$ cat config.mk
export PLATFORM = asap7
export DESIGN_NAME = mult_seq
export DESIGN_NICKNAME = d
export VERILOG_FILES = /design/src/rtl/mips_pkg.sv /design/src/rtl/mult_step_add.sv /design/src/rtl/mult_seq.sv
export SDC_FILE = /design/constraint.sdc
export NUM_CORES = 1
export LEC_CHECK = 0
export ABC_CLOCK_PERIOD_IN_PS = 395
export BUFFER_PORTS_ARGS = -buffer_cell BUFx2_ASAP7_75t_R
export CAP_MARGIN = 20
export CORE_MARGIN = 2
export CORE_UTILIZATION = 55
export CORNER = TC
export DETAILED_ROUTE_END_ITERATION = 10
export GPL_ROUTABILITY_DRIVEN = 0
export GPL_TIMING_DRIVEN = 0
export MAX_ROUTING_LAYER = M5
export PLACE_DENSITY = 0.78
export SLEW_MARGIN = 20
export SYNTH_ARGS = -nofsm -noshare
export SYNTH_HDL_FRONTEND = slang
export SYNTH_SLANG_ARGS = --single-unit
export TNS_END_PERCENT = 5
$ cat constraint.sdc
# times in ps, capacitances in fF
create_clock -name clk -period 395 [get_ports clk]
set_clock_uncertainty 15 [all_clocks]
set_input_delay 0 -clock clk [delete_from_list [all_inputs] [get_ports clk]]
set_output_delay 0 -clock clk [all_outputs]
set_load 1 [all_outputs]
$ cat src/rtl/mips_pkg.sv
// Shared MiniMIPS definitions: multiplier FSM state encoding and MULT/MULTU funct codes.
package mips_pkg;

    localparam int unsigned MULT_WIDTH = 32;

    localparam logic [5:0] FUNCT_MULT  = 6'h18;
    localparam logic [5:0] FUNCT_MULTU = 6'h19;

    typedef enum logic [1:0] {
        S_IDLE = 2'd0,
        S_RUN  = 2'd1,
        S_FIX  = 2'd2,
        S_DONE = 2'd3
    } mult_state_e;

endpackage

$ cat src/rtl/mult_step_add.sv
// One shift-add step: adds the multiplicand to the upper accumulator half when enabled.
module mult_step_add #(
    parameter int unsigned WIDTH = 32
) (
    input  logic [WIDTH-1:0] acc_hi,
    input  logic [WIDTH-1:0] mcand,
    input  logic             add_en,
    output logic [WIDTH:0]   sum
);

    always_comb begin
        sum = {1'b0, acc_hi};
        if (add_en) begin
            sum = {1'b0, acc_hi} + {1'b0, mcand};
        end
    end

endmodule

$ cat src/rtl/mult_seq.sv
// Multi-cycle shift-add multiplier for MULT/MULTU; works on magnitudes and
// negates the 2*WIDTH-bit product in a final fix cycle for signed operations.
module mult_seq
    import mips_pkg::*;
#(
    parameter int unsigned WIDTH = MULT_WIDTH
) (
    input  logic             clk,
    input  logic             reset,
    input  logic             start,
    input  logic             is_signed,
    input  logic [WIDTH-1:0] op_a,
    input  logic [WIDTH-1:0] op_b,
    output logic             busy,
    output logic             done,
    output logic [WIDTH-1:0] hi,
    output logic [WIDTH-1:0] lo
);

    localparam int unsigned CNT_W = $clog2(WIDTH);
    localparam int unsigned ACC_W = 2 * WIDTH;

    mult_state_e      state_q, state_d;
    logic [CNT_W-1:0] cnt_q, cnt_d;
    logic [WIDTH-1:0] mcand_q, mcand_d;
    logic [ACC_W-1:0] acc_q, acc_d;
    logic             neg_q, neg_d;
    logic             busy_q, busy_d;
    logic             done_q, done_d;
    logic [WIDTH-1:0] hi_q, hi_d;
    logic [WIDTH-1:0] lo_q, lo_d;

    logic [WIDTH-1:0] mag_a, mag_b;
    logic [WIDTH:0]   step_sum;

    // Operand magnitudes; |min_int| is representable as an unsigned WIDTH-bit value.
    always_comb begin
        mag_a = op_a;
        mag_b = op_b;
        if (is_signed && op_a[WIDTH-1]) mag_a = ~op_a + WIDTH'(1);
        if (is_signed && op_b[WIDTH-1]) mag_b = ~op_b + WIDTH'(1);
    end

    mult_step_add #(
        .WIDTH (WIDTH)
    ) u_step_add (
        .acc_hi (acc_q[ACC_W-1:WIDTH]),
        .mcand  (mcand_q),
        .add_en (acc_q[0]),
        .sum    (step_sum)
    );

    always_comb begin
        state_d = state_q;
        cnt_d   = cnt_q;
        mcand_d = mcand_q;
        acc_d   = acc_q;
        neg_d   = neg_q;
        done_d  = 1'b0;
        hi_d    = hi_q;
        lo_d    = lo_q;

        unique case (state_q)
            S_IDLE, S_DONE: begin
                state_d = S_IDLE;
                if (start) begin
                    state_d = S_RUN;
                    mcand_d = mag_a;
                    acc_d   = {WIDTH'(0), mag_b};
                    neg_d   = is_signed & (op_a[WIDTH-1] ^ op_b[WIDTH-1]);
                    cnt_d   = '0;
                end
            end
            S_RUN: begin
                // Carry out of the step sum shifts into the accumulator MSB.
                acc_d = ACC_W'({step_sum, acc_q[WIDTH-1:0]} >> 1);
                cnt_d = cnt_q + CNT_W'(1);
                if (cnt_q == CNT_W'(WIDTH - 1)) begin
                    state_d = S_FIX;
                end
            end
            S_FIX: begin
                if (neg_q) begin
                    acc_d = ~acc_q + ACC_W'(1);
                end
                {hi_d, lo_d} = acc_d;
                done_d  = 1'b1;
                state_d = S_DONE;
            end
            default: state_d = S_IDLE;
        endcase

        busy_d = (state_d == S_RUN) || (state_d == S_FIX);
    end

    always_ff @(posedge clk) begin
        if (reset) begin
            state_q <= S_IDLE;
            cnt_q   <= '0;
            mcand_q <= '0;
            acc_q   <= '0;
            neg_q   <= 1'b0;
            busy_q  <= 1'b0;
            done_q  <= 1'b0;
            hi_q    <= '0;
            lo_q    <= '0;
        end else begin
            state_q <= state_d;
            cnt_q   <= cnt_d;
            mcand_q <= mcand_d;
            acc_q   <= acc_d;
            neg_q   <= neg_d;
            busy_q  <= busy_d;
            done_q  <= done_d;
            hi_q    <= hi_d;
            lo_q    <= lo_d;
        end
    end

    assign busy = busy_q;
    assign done = done_q;
    assign hi   = hi_q;
    assign lo   = lo_q;

endmodule
# Word level (Yosys, flattened, before mapping)
# Cells that the tools add are included.
# W data, S select, Z words.
[totals]
regBits = 170
in_bits = 68
out_inout_bits = 66
elab_cells = 46
[classes]
n_addsub = 5
eq_ne = 7
mux = 12
n_bitwise = 5
reduce_logical = 8
[ops]
columns = ["cell", "count"]
rows = [
  ["$pmux W64 S3", 1],
  ["$mux W64", 2],
  ["$add A32 B1 Y32 const B", 2],
  ["$add A64 B1 Y64 const B", 1],
  ["$mux W32", 2],
  ["$not A32 Y32", 2],
  ["$not A64 Y64", 1],
  ["$add A32 B32 Y33", 1],
  ["$mux W33", 1],
  ["$pmux W5 S2", 1],
  ["$eq A2 B2 Y1 const B", 3],
  ["$pmux W2 S3", 1],
  ["$add A5 B1 Y5 const B", 1],
  ["$eq A5 B5 Y1 const B", 1],
  ["$mux W5", 1],
  ["$eq A2 B1 Y1 const B", 2],
  ["$reduce_and A2 Y1", 2],
  ["$logic_and A1 B1 Y1", 2],
  ["$logic_not A2 Y1", 1],
  ["$mux W1", 2],
  ["$mux W2", 1],
  ["$ne A2 B2 Y1 const B", 1],
  ["$reduce_bool A2 Y1", 1],
  ["$reduce_or A2 Y1", 1],
  ["other kinds (3)", 3],
]

# Depth between registers and ports, before layout
# Gate-level depths: netlist (run 1).
[logic_depth]
depth_word = 5
ltp_mapped = 12
ltp_nobuf = 12

# Cells and area by module
# From an unflattened synthesis (run 1), not the netlist that was laid out.
[hier_totals]
hier_cells = 1876
area_unflattened_um2 = 221.951
[by_module_without_submodules]
columns = ["module", "n_inst", "cells_each", "area_each_um2", "seq_area_each_um2"]
rows = [
  ["mult_seq", 1, 1435, 175.077, 49.572],
  ["mult_step_add", 1, 441, 46.875, 0.000],
]

# Least setup slack after synthesis (run 1)
# Ideal clock, no wire load.
[synth_timing]
path_type = "reg2reg"
start = "register acc_q[32]"
end = "register acc_q[61]"
arrival_time_ps = 412.1
required_ps = 360.8
setup_slack_ps = -51.3
stages_incl_launch_ff = 13
path_buffers = 0
cell_sequence = "DFFHQNx1 OR2x2 FAx1 INVx1 MAJx2 MAJx2 OAI22x1 AO221x1 AO21x1 AO21x1 XNOR2x2 AND5x1 AO211x2"
[synth_between]
elab_chain_len = 4
word_cells_on_any_way = 6
[synth_lines]
columns = ["element", "line_no", "text"]
rows = [
  ["start: declaration", "mult_seq.sv:26", "logic [ACC_W-1:0] acc_q, acc_d;"],
  ["start signal: assignment", "mult_seq.sv:101", "acc_q <= '0;"],
  ["start signal: assignment", "mult_seq.sv:111", "acc_q <= acc_d;"],
  ["$not A64 Y64", "mult_seq.sv:84", "acc_d = ~acc_q + ACC_W'(1);"],
  ["$add A64 B1 Y64", "mult_seq.sv:84", ""],
  ["$mux W64", "mult_seq.sv:83", "if (neg_q) begin"],
  ["$pmux W64 S3 *", "mult_seq.sv:63", "unique case (state_q)"],
]
# Every way passes the cells marked *; elsewhere a longest branch is shown, timed or not.
# A chain may end at the register's enable or synchronous reset.

# Final worst setup path (run 1)
[layout_timing]
start = "register acc_q[38]"
end = "register acc_q[59]"
# Same word-level chain as after synthesis.

==> flow_metrics.env, run 1 <==
export IMPL_ctsRootBufferMaster="BUFx4"
export IMPL_slew_headroom_pct=74.5
export IMPL_crit_type="flip-flop to flip-flop"
export IMPL_grt_max_degree=17
export IMPL_die_h_um=23.0
export IMPL_p_per_area_nw_per_um2=6380
export IMPL_synth_cell_type_count=38
export IMPL_max_freq_ghz=2.29
export IMPL_grt_pass1_vias=15809
export IMPL_cts_tree="done"
export IMPL_cp_start_kind="flip-flop"
export IMPL_io_pin_count=134
export IMPL_coreArea_um2=353
export IMPL_stdcell_count=2195
export IMPL_h_tree_depth=4
export IMPL_cts_buffers=17
export IMPL_rows=69
export IMPL_violations="negative setup slack"
export IMPL_syn2layout_area_growth_pct=21.1
export IMPL_grt_util_all_layers_pct=16.8
export IMPL_slew_violations=0
export IMPL_netlist_instances=1619
export IMPL_end_kind="flip-flop"
export IMPL_routedWlPerCell_um=2.68
export IMPL_crit_arrival_ps=497
export IMPL_syn_avg_cell_area_um2=0.123
export IMPL_worst_pin_slew_ps=81.5
export IMPL_die_area_um2=531
export IMPL_ir_worst_vdd_v=0.00354
export IMPL_period_needed_ps=437
export IMPL_netlist_area_um2=199
export IMPL_grt_pass1_wl_mm=8.71
export IMPL_floorplan_initialDensity_pct=56.5
export IMPL_diodes=0
export IMPL_fin_crit_sh_pct=111
export IMPL_vias=17565
export IMPL_first_pass_iters=4
export IMPL_drv_cap=0
export IMPL_hold_path_class="primary input to flip-flop"
export IMPL_cts_sinks=170
export IMPL_route_detailed_drc=0
export IMPL_p_clk_share_pct=31.0
export IMPL_gr_total_overflow=0
export IMPL_fin_nets=2113
export IMPL_drive_gt1_share_pct=58.1
export IMPL_critPathMaxFanout=10
export IMPL_finalHoldViolations=0
export IMPL_clk_latency_ps=91
export IMPL_crit_required_ps=454
export IMPL_dp_cells=1889
export IMPL_stdcell_area_um2=241
export IMPL_synthesis_nets=1688
export IMPL_clkTransAtPathRegs_ps=18
export IMPL_yosysSeqAreaShare_pct=24.9
export IMPL_clock_path_buffers=2
export IMPL_fill_cells=1760
export IMPL_ant_nets=0
export IMPL_synthArstFlopShare_pct=0
export IMPL_fin_ws_ps=-42.3
export IMPL_portBuffers=132
export IMPL_dpl_hpwl_mm=4.20
export IMPL_p_sw_uw=484
export IMPL_wirelength_mm=5.88
export IMPL_internal_power_mw=1.06
export IMPL_seq_power_share_pct=36.8
export IMPL_p_leak_nw=234
export IMPL_finalSetupViolations=55
export IMPL_combPwrFrac_pct=32.1
export IMPL_p_sw_share_pct=31.4
export IMPL_ys_ff_latch=170
export IMPL_die_x_um=23.0
export IMPL_status="complete, but fails checks"
export IMPL_dr_first_iter_drc_count=470
export IMPL_vias_per_cell=8.00
export IMPL_placed_area_um2=214
export IMPL_synthFlopType="DFFHQNx1"
export IMPL_rsz0062_at_grt="true"
export IMPL_synth_warnings=1
==> per-stage QoR <==
stage / setup TNS [ps] / util [%] / power (mW) / hold WS [ps] / setup slack (ps)
after floorplan: -575 / - / 0.932 / -3.71 / -44.5
after global placement: -3119 / 60.5 / 0.999 / 21.1 / -86.5
after detailed placement: -3202 / 60.5 / 1.00 / 21.3 / -88.6
after CTS: -765 / 68.1 / 1.53 / 0.0967 / -41.9
after global routing: -1462 / 68.4 / 1.57 / 1.27 / -49.7
final: -1178 / 68.4 / 1.54 / 3.64 / -42.3
==> state kept, by name, summed over array words and instances, names as in the netlist <==
name,flops
acc_q,64
busy,1
cnt_q,5
done,1
hi,32
lo,32
mcand_q,32
neg_q,1
state_q,2
==> cell type report <==
| type | count | area, um^2 | area share, % |
|---|---|---|---|
| repair buffers | 407 | 30.0 | 12.4 |
| flip-flops and latches | 170 | 49.6 | 20.6 |
| clock inverters | 11 | 1.75 | 0.725 |
| multi-input cells | 1208 | 137 | 56.7 |
| inverters | 109 | 4.78 | 1.98 |
| plain buffers | 131 | 9.87 | 4.09 |
| well taps | 138 | 4.02 | 1.67 |
| clock buffers | 21 | 4.43 | 1.84 |
==> cells in the mapped netlist, types with 10 or more instances <==
cell type | number | area, um^2
AND3x1 | 53 | 4.64
AND5x1 | 15 | 1.75
NAND2x1 | 116 | 10.1
AND2x2 | 106 | 9.27
OA21x2 | 117 | 11.9
AOI211x1 | 34 | 5.95
OA211x2 | 99 | 11.5
AND4x1 | 35 | 3.57
DFFHQNx1 | 170 | 49.6
MAJx2 | 25 | 3.28
AO221x1 | 13 | 1.90
XNOR2x2 | 111 | 17.8
OR3x1 | 46 | 4.02
AO32x1 | 10 | 1.17
NOR2x1 | 53 | 4.64
XOR2x2 | 85 | 13.6
INVx1 | 109 | 4.77
OR2x2 | 46 | 4.02
AOI21x1 | 23 | 2.68
OAI21x1 | 35 | 4.08
BUFx2 | 132 | 9.62
AO21x1 | 129 | 11.3
OR4x1 | 13 | 1.33
==> cell usage in the layout (no fill, tap or decap), drive strengths merged, types with 15 or more instances in the layout <==
| master | n |
|---|---|
| NAND2 | 116 |
| BUF | 559 |
| DFFHQN | 170 |
| AOI21 | 23 |
| MAJ | 25 |
| AND2 | 107 |
| XOR2 | 85 |
| AO21 | 129 |
| OR2 | 46 |
| NOR2 | 53 |
| AND5 | 15 |
| OA21 | 117 |
| AND3 | 53 |
| AND4 | 35 |
| INV | 117 |
| OA211 | 99 |
| OR3 | 46 |
| AOI211 | 34 |
| OAI21 | 35 |
| XNOR2 | 111 |
==> repair_timing <==
item	4_1_cts	5_1_grt
hold buffers	249	0
resized for setup	26	8
setup endpoints to repair	80	70
endpoints found under the hold margin	83	0
setup buffers	19	7
pin swaps	35	19
==> final timing paths <==
kind	startpoint	endpoint	slack, ps	cells after the start
worst max register to register	acc_q[38]$_SDFFE_PP0P_	acc_q[59]$_SDFFE_PP0P_	-42	11
worst min-delay path	op_b[17]	acc_q[17]$_SDFFE_PP0P_	4	7
worst min register to register	acc_q[19]$_SDFFE_PP0P_	acc_q[19]$_SDFFE_PP0P_	53	1
worst max-delay path	acc_q[38]$_SDFFE_PP0P_	acc_q[59]$_SDFFE_PP0P_	-42	11
==> power by group through the flow <==
stage | Combinational [mW] | Sequential, mW | Clock [mW]
global route | 0.508 | 0.568 | 0.491
CTS | 0.483 | 0.567 | 0.476
floorplan | 0.350 | 0.581 | 0
global placement | 0.413 | 0.586 | 0
finish | 0.495 | 0.567 | 0.478
detailed placement | 0.416 | 0.587 | 0
==> kinds of logic after synthesis <==
family / after synthesis / share of synthesized area (%)
AND/OR/NAND/NOR: 495 / 22.5
adder cells (fa/ha/maj): 26 / 1.75
buffers and inverters: 241 / 7.22
flip-flops: 170 / 24.9
AO/OA/AOI/OAI: 491 / 27.9
XOR/XNOR: 196 / 15.8
==> critical path, cell delays in order, from the launching register on <==
cell      delay, ps
DFFHQNx1         63
BUFx6f           27
AND5x1           45
AND4x1           37
AND2x2           28
AND5x1           45
AND5x1           42
AO21x1           23
XOR2x2           23
AND2x2           20
OA211x2          27
AO31x2           24
==> layer usage <==
layer  vias to the layer above  GRT usage [%]  wire length [um]
M7                           -              -                 0
M6                           0              -                 0
M5                           0           3.25               229
M4                         195           5.24               864
M3                        1469           25.8              2770
M2                        9420           28.4              2020
M1                        6481              -                 -
(Power assumes the default switching activity.)
==> inputs of run 2 (changes only) <==
Settings changed: ABC_CLOCK_PERIOD_IN_PS 395 to 490, CORE_UTILIZATION 55 to 42, PLACE_DENSITY 0.78 to 0.61.
Clock period 395 ps to 490 ps, I/O delays scaled along.
==> run 2 against run 1 <==
Compared with the run above:
- hold slack gained 2.6 ps
- global-route usage fell by 2.7 points
- die area increased by 25%
- the flow now finishes without violations
- via count fell by 2.8%
- routed wire length rose by 5.0%
- clock power is 9.8% higher
- critical path type unchanged
- fmax fell by 8.6%
- utilization shrank 17 points
- cell count is 1.1% lower
- setup slack improved by 54 ps
- flip-flop and latch count unchanged
- sequential power fell by 19%
==> flow_metrics.env, run 2 (same netlist as run 1, synthesis figures left out) <==
export IMPL_status="complete, no violations"
export IMPL_drv_cap=0
export IMPL_floorplan_initialDensity_pct=42.5
export IMPL_wl_m4_um=663
export IMPL_worst_pin_slew_ps=82.8
export IMPL_fin_crit_sh_pct=97.7
export IMPL_hold_path_class="primary input to flip-flop"
export IMPL_syn2layout_area_growth_pct=19.9
export IMPL_ctsRootBufferMaster="BUFx8"
export IMPL_largest_register_ffs=64
export IMPL_portBuffers=132
export IMPL_dp_cells=1911
export IMPL_io_pin_count=134
export IMPL_mostFrequentLayoutCells="BUFx2, DFFHQNx1, AO21x1"
export IMPL_rsz0062_at_grt="false"
export IMPL_vias=17079
export IMPL_grt_max_degree=17
export IMPL_critPathMaxFanout=7
export IMPL_cts_sinks=170
export IMPL_stdcell_area_um2=239
export IMPL_highest_layer="M5"
export IMPL_clkTransAtPathRegs_ps=14
export IMPL_diodes=0
export IMPL_period_needed_ps=479
export IMPL_clk_latency_ps=85
export IMPL_dpl_hpwl_mm=4.58
export IMPL_fin_nets=2067
export IMPL_ant_nets=0
export IMPL_h_tree_depth=4
export IMPL_end_kind="flip-flop"
export IMPL_stdcell_count=2171
export IMPL_routedWlPerCell_um=2.84
export IMPL_die_x_um=25.8
export IMPL_gr_total_overflow=0
export IMPL_first_pass_iters=4
export IMPL_wirelength_mm=6.17
export IMPL_grt_pass1_wl_mm=8.92
export IMPL_p_leak_nw=230
export IMPL_rows=80
export IMPL_p_per_area_nw_per_um2=5740
export IMPL_cp_start_kind="flip-flop"
export IMPL_grt_util_all_layers_pct=14.0
export IMPL_layout_commonest_cell="BUFx2"
export IMPL_die_area_um2=665
export IMPL_drive_gt1_share_pct=56.2
export IMPL_dr_first_iter_drc_count=443
export IMPL_crit_arrival_ps=532
export IMPL_drt_m2_wl_mm=2.48
export IMPL_vias_per_cell=7.87
export IMPL_finalSetupViolations=0
export IMPL_crit_type="flip-flop to flip-flop"
export IMPL_grt_pass1_vias=15209
export IMPL_slew_headroom_pct=74.1
export IMPL_placed_area_um2=214
export IMPL_finalHoldViolations=0
export IMPL_route_detailed_drc=0
export IMPL_ir_worst_vdd_v=0.00566
export IMPL_regMostFlops="acc_q"
export IMPL_clock_path_buffers=2
export IMPL_coreArea_um2=469
export IMPL_cts_buffers=17
export IMPL_hold_slack_ps=6.27
export IMPL_cts_tree="done"
export IMPL_fill_cells=2522
export IMPL_max_freq_ghz=2.09
export IMPL_crit_required_ps=544
export IMPL_slew_violations=0
export IMPL_p_total_mw=1.37
export IMPL_m3WireLength_mm=2.85
export IMPL_die_h_um=25.8
run 2: area by class of cell:
type                       count  area [um^2]  share of cell area, %
multi-input combinational   1208          136                   56.9
buffer                       132         9.64                   4.03
timing repair buffer         360         26.3                   11.0
tap                          160         4.67                   1.95
sequential                   170         49.6                   20.8
clock inverter                 7        0.758                  0.317
inverter                     109         4.77                   2.00
clock buffer                  25         7.35                   3.08
run 2: power breakdown:
group          internal [mW]  leakage [nW]  switching (mW)  total [mW]
Sequential             0.437          37.8          0.0237       0.461
Clock                  0.329          12.5           0.196       0.525
Combinational          0.204           179           0.181       0.385
Total                  0.971           230           0.400        1.37
run 2: critical path: stages (launching register included):
cell and delay [ps]:
DFFHQNx1 80, AND4x1 49, AND4x1 45, AND5x2 53, AND5x1 48, AND5x1 49
AO21x1 25, XOR2x2 23, AND2x2 22, OA211x2 28, AO31x2 24
run 2: what timing repair did:
action,in CTS,in global routing
pin swaps,0,1
cloned,0,0
gates resized for setup,1,4
setup buffers,0,2
hold buffers,226,0
setup endpoints to repair,2,3
endpoints found under the hold margin,82,0
run 2: metrics by stage:
stage,worst slack (ps),setup TNS [ps],util [%]
after floorplan,43.7,0,-
after global placement,-5.02,-7.03,45.6
after detailed placement,-5.66,-11.3,45.6
after CTS,3.19,0,50.8
after global routing,1.41,0,51.0
final,11.4,0,51.0
run 2: layer usage:
metal / track usage (%) / vias to the layer above
M1: - / 6389
M2: 26.0 / 9449
M3: 20.7 / 1111
M4: 3.15 / 130
M5: 2.68 / 0
M6: - / 0
M7: - / -
run 2: final timing paths:
check	start	to	slack [ps]	cells after the start
hold / removal	op_a[17]	mcand_q[18]$_SDFFE_PP0P_	6	7
setup reg to reg	acc_q[7]$_SDFFE_PP0P_	acc_q[59]$_SDFFE_PP0P_	11	10
setup / recovery	acc_q[7]$_SDFFE_PP0P_	acc_q[59]$_SDFFE_PP0P_	11	10
hold reg to reg	acc_q[19]$_SDFFE_PP0P_	acc_q[19]$_SDFFE_PP0P_	53	1
==> inputs of run 3 (changes only) <==
Settings changed: HOLD_SLACK_MARGIN set to 15.0.
==> run 3 against run 2 <==
Compared with the run above:
- non-clock buffer count up 55
- utilization rose by 0.82 points
- fmax is 0.70% lower
- largest power group unchanged
==> flow_metrics.env, run 3 (same netlist as run 1, synthesis figures left out) <==
export IMPL_first_pass_iters=4
export IMPL_vias=17354
export IMPL_fin_ws_ps=7.98
export IMPL_grt_pass1_wl_mm=9.02
export IMPL_internal_power_uw=980
export IMPL_period_needed_ps=482
export IMPL_seq_area_um2=49.6
export IMPL_reg2reg_slack_ps=8
export IMPL_p_clk_share_pct=37.9
export IMPL_die_x_um=25.8
export IMPL_p_leak_nw=234
export IMPL_hold_depth=8
export IMPL_slew_violations=0
export IMPL_grt_util_all_layers_pct=14.1
export IMPL_cts_buffers=17
export IMPL_ant_nets=0
export IMPL_ir_worst_vdd_v=0.00566
export IMPL_fill_cells=2506
export IMPL_r2r_end="acc_q[59]$_SDFFE_PP0P_"
export IMPL_die_area_um2=665
export IMPL_crit_required_ps=544
export IMPL_gr_total_overflow=0
export IMPL_worstReg2RegStart="acc_q[23]$_SDFFE_PP0P_"
export IMPL_grt_pass1_vias=15550
export IMPL_cts_sinks=170
export IMPL_vias_per_cell=7.80
export IMPL_die_h_um=25.8
export IMPL_seq_power_share_pct=33.4
export IMPL_grt_max_degree=17
export IMPL_finalHoldViolations=0
export IMPL_io_pin_count=134
export IMPL_mostFrequentLayoutCells="BUFx2, DFFHQNx1, AO21x1"
export IMPL_hold_path_class="primary input to flip-flop"
export IMPL_setup_tns_final_ps=0
export IMPL_critPathMaxFanout=6
export IMPL_worstHoldEndpoint="acc_q[18]$_SDFFE_PP0P_"
export IMPL_p_sw_uw=402
export IMPL_fin_nets=2122
export IMPL_rows=80
export IMPL_clk_latency_ps=84
export IMPL_coreArea_um2=469
export IMPL_drv_cap=0
export IMPL_routedWlPerCell_um=2.78
export IMPL_max_freq_ghz=2.07
export IMPL_regMostFlops="acc_q"
export IMPL_worst_r2r_cell_count=10
export IMPL_slew_headroom_pct=73.8
export IMPL_ctsRootBufferMaster="BUFx8"
export IMPL_clock_path_buffers=2
export IMPL_diodes=0
export IMPL_crit_arrival_ps=536
export IMPL_dr_first_iter_drc_count=424
export IMPL_layout_commonest_cell="BUFx2"
export IMPL_h_tree_depth=4
export IMPL_status="complete, no violations"
export IMPL_clkTransAtPathRegs_ps=15
export IMPL_combPwrFrac_pct=28.7
export IMPL_route_detailed_drc=0
export IMPL_crit_type="flip-flop to flip-flop"
export IMPL_fin_crit_sh_pct=98.4
export IMPL_wirelength_mm=6.20
export IMPL_worstHoldStart="op_b[18]"
export IMPL_floorplan_initialDensity_pct=42.5
export IMPL_multi_input_area_um2=136
export IMPL_fin_util_pct=51.8
export IMPL_cts_tree="done"
export IMPL_drive_gt1_share_pct=57.4
export IMPL_dpl_hpwl_mm=4.58
export IMPL_hold_slack_ps=23.0
export IMPL_p_sw_share_pct=29.1
export IMPL_portBuffers=132
export IMPL_worst_pin_slew_ps=83.7
export IMPL_finalSetupViolations=0
export IMPL_end_kind="flip-flop"
export IMPL_p_per_area_nw_per_um2=5690
export IMPL_largest_register_ffs=64
export IMPL_cp_start_kind="flip-flop"
export IMPL_syn2layout_area_growth_pct=21.8
export IMPL_dp_slack_ps=-5.66
export IMPL_rsz0062_at_grt="false"
[run 3: worst max path at each step]
stage / startpoint / endpoint / slack, ps
floorplan: acc_q[32]$_SDFFE_PP0P_ / acc_q[61]$_SDFFE_PP0P_ / 44
global placement: acc_q[0]$_SDFFE_PP0P_ / acc_q[59]$_SDFFE_PP0P_ / -5
detailed placement: acc_q[0]$_SDFFE_PP0P_ / acc_q[59]$_SDFFE_PP0P_ / -6
CTS: acc_q[32]$_SDFFE_PP0P_ / acc_q[61]$_SDFFE_PP0P_ / 3
global route: acc_q[15]$_SDFFE_PP0P_ / acc_q[59]$_SDFFE_PP0P_ / 0.04
finish: acc_q[23]$_SDFFE_PP0P_ / acc_q[59]$_SDFFE_PP0P_ / 8
[run 3: layout make-up]
type | instances | share of cell area [%]
multi-input cells | 1208 | 55.9
flip-flops and latches | 170 | 20.4
repair buffers | 415 | 12.5
plain buffers | 132 | 3.97
clock buffers | 25 | 3.03
inverters | 109 | 1.96
well taps | 160 | 1.92
clock inverters | 7 | 0.312
[run 3: metal layers]
layer  up-vias  wire length [um]  GRT usage [%]
M5           0               171           2.67
M4         125               697           3.21
M1        6499                 -              -
M6           0                 0              -
M3        1139              2880           20.9
M7           -                 0              -
M2        9591              2460           26.1
[run 3: repair_timing]
item                                    CTS  global route
hold buffers                            281             0
endpoints found under the hold margin   115             0
gates cloned                              0             0
resized for setup                         1             4
endpoints found under the setup margin    2             4
pin swaps                                 0             2
setup buffers                             0             2
[run 3: power groups by stage]
stage	registers, mW	logic [mW]	clock network (mW)
2_1_floorplan	0.468	0.281	0
3_3_place_gp	0.472	0.335	0
4_1_cts	0.461	0.390	0.527
6_report	0.461	0.397	0.524
5_1_grt	0.462	0.409	0.541
3_5_place_dp	0.472	0.337	0
[run 3: stage by stage]
step / area, um^2 / power (mW) / std cells
floorplan: 199 / 0.749 / 1619
global placement: 214 / 0.808 / 1911
detailed placement: 214 / 0.809 / 1911
CTS: 242 / 1.38 / 2224
global route: 243 / 1.41 / 2226
finish: 243 / 1.38 / 2226
[run 3: worst max-delay path, stage by stage (launching register included)]
cell and delay, ps:
DFFHQNx1 75, AND4x1 52, AND3x1 41, AND5x1 62, AND5x1 50, AND5x1 48, AO21x1 25, XOR2x2 23
AND2x2 22, OA211x2 28, AO31x2 24
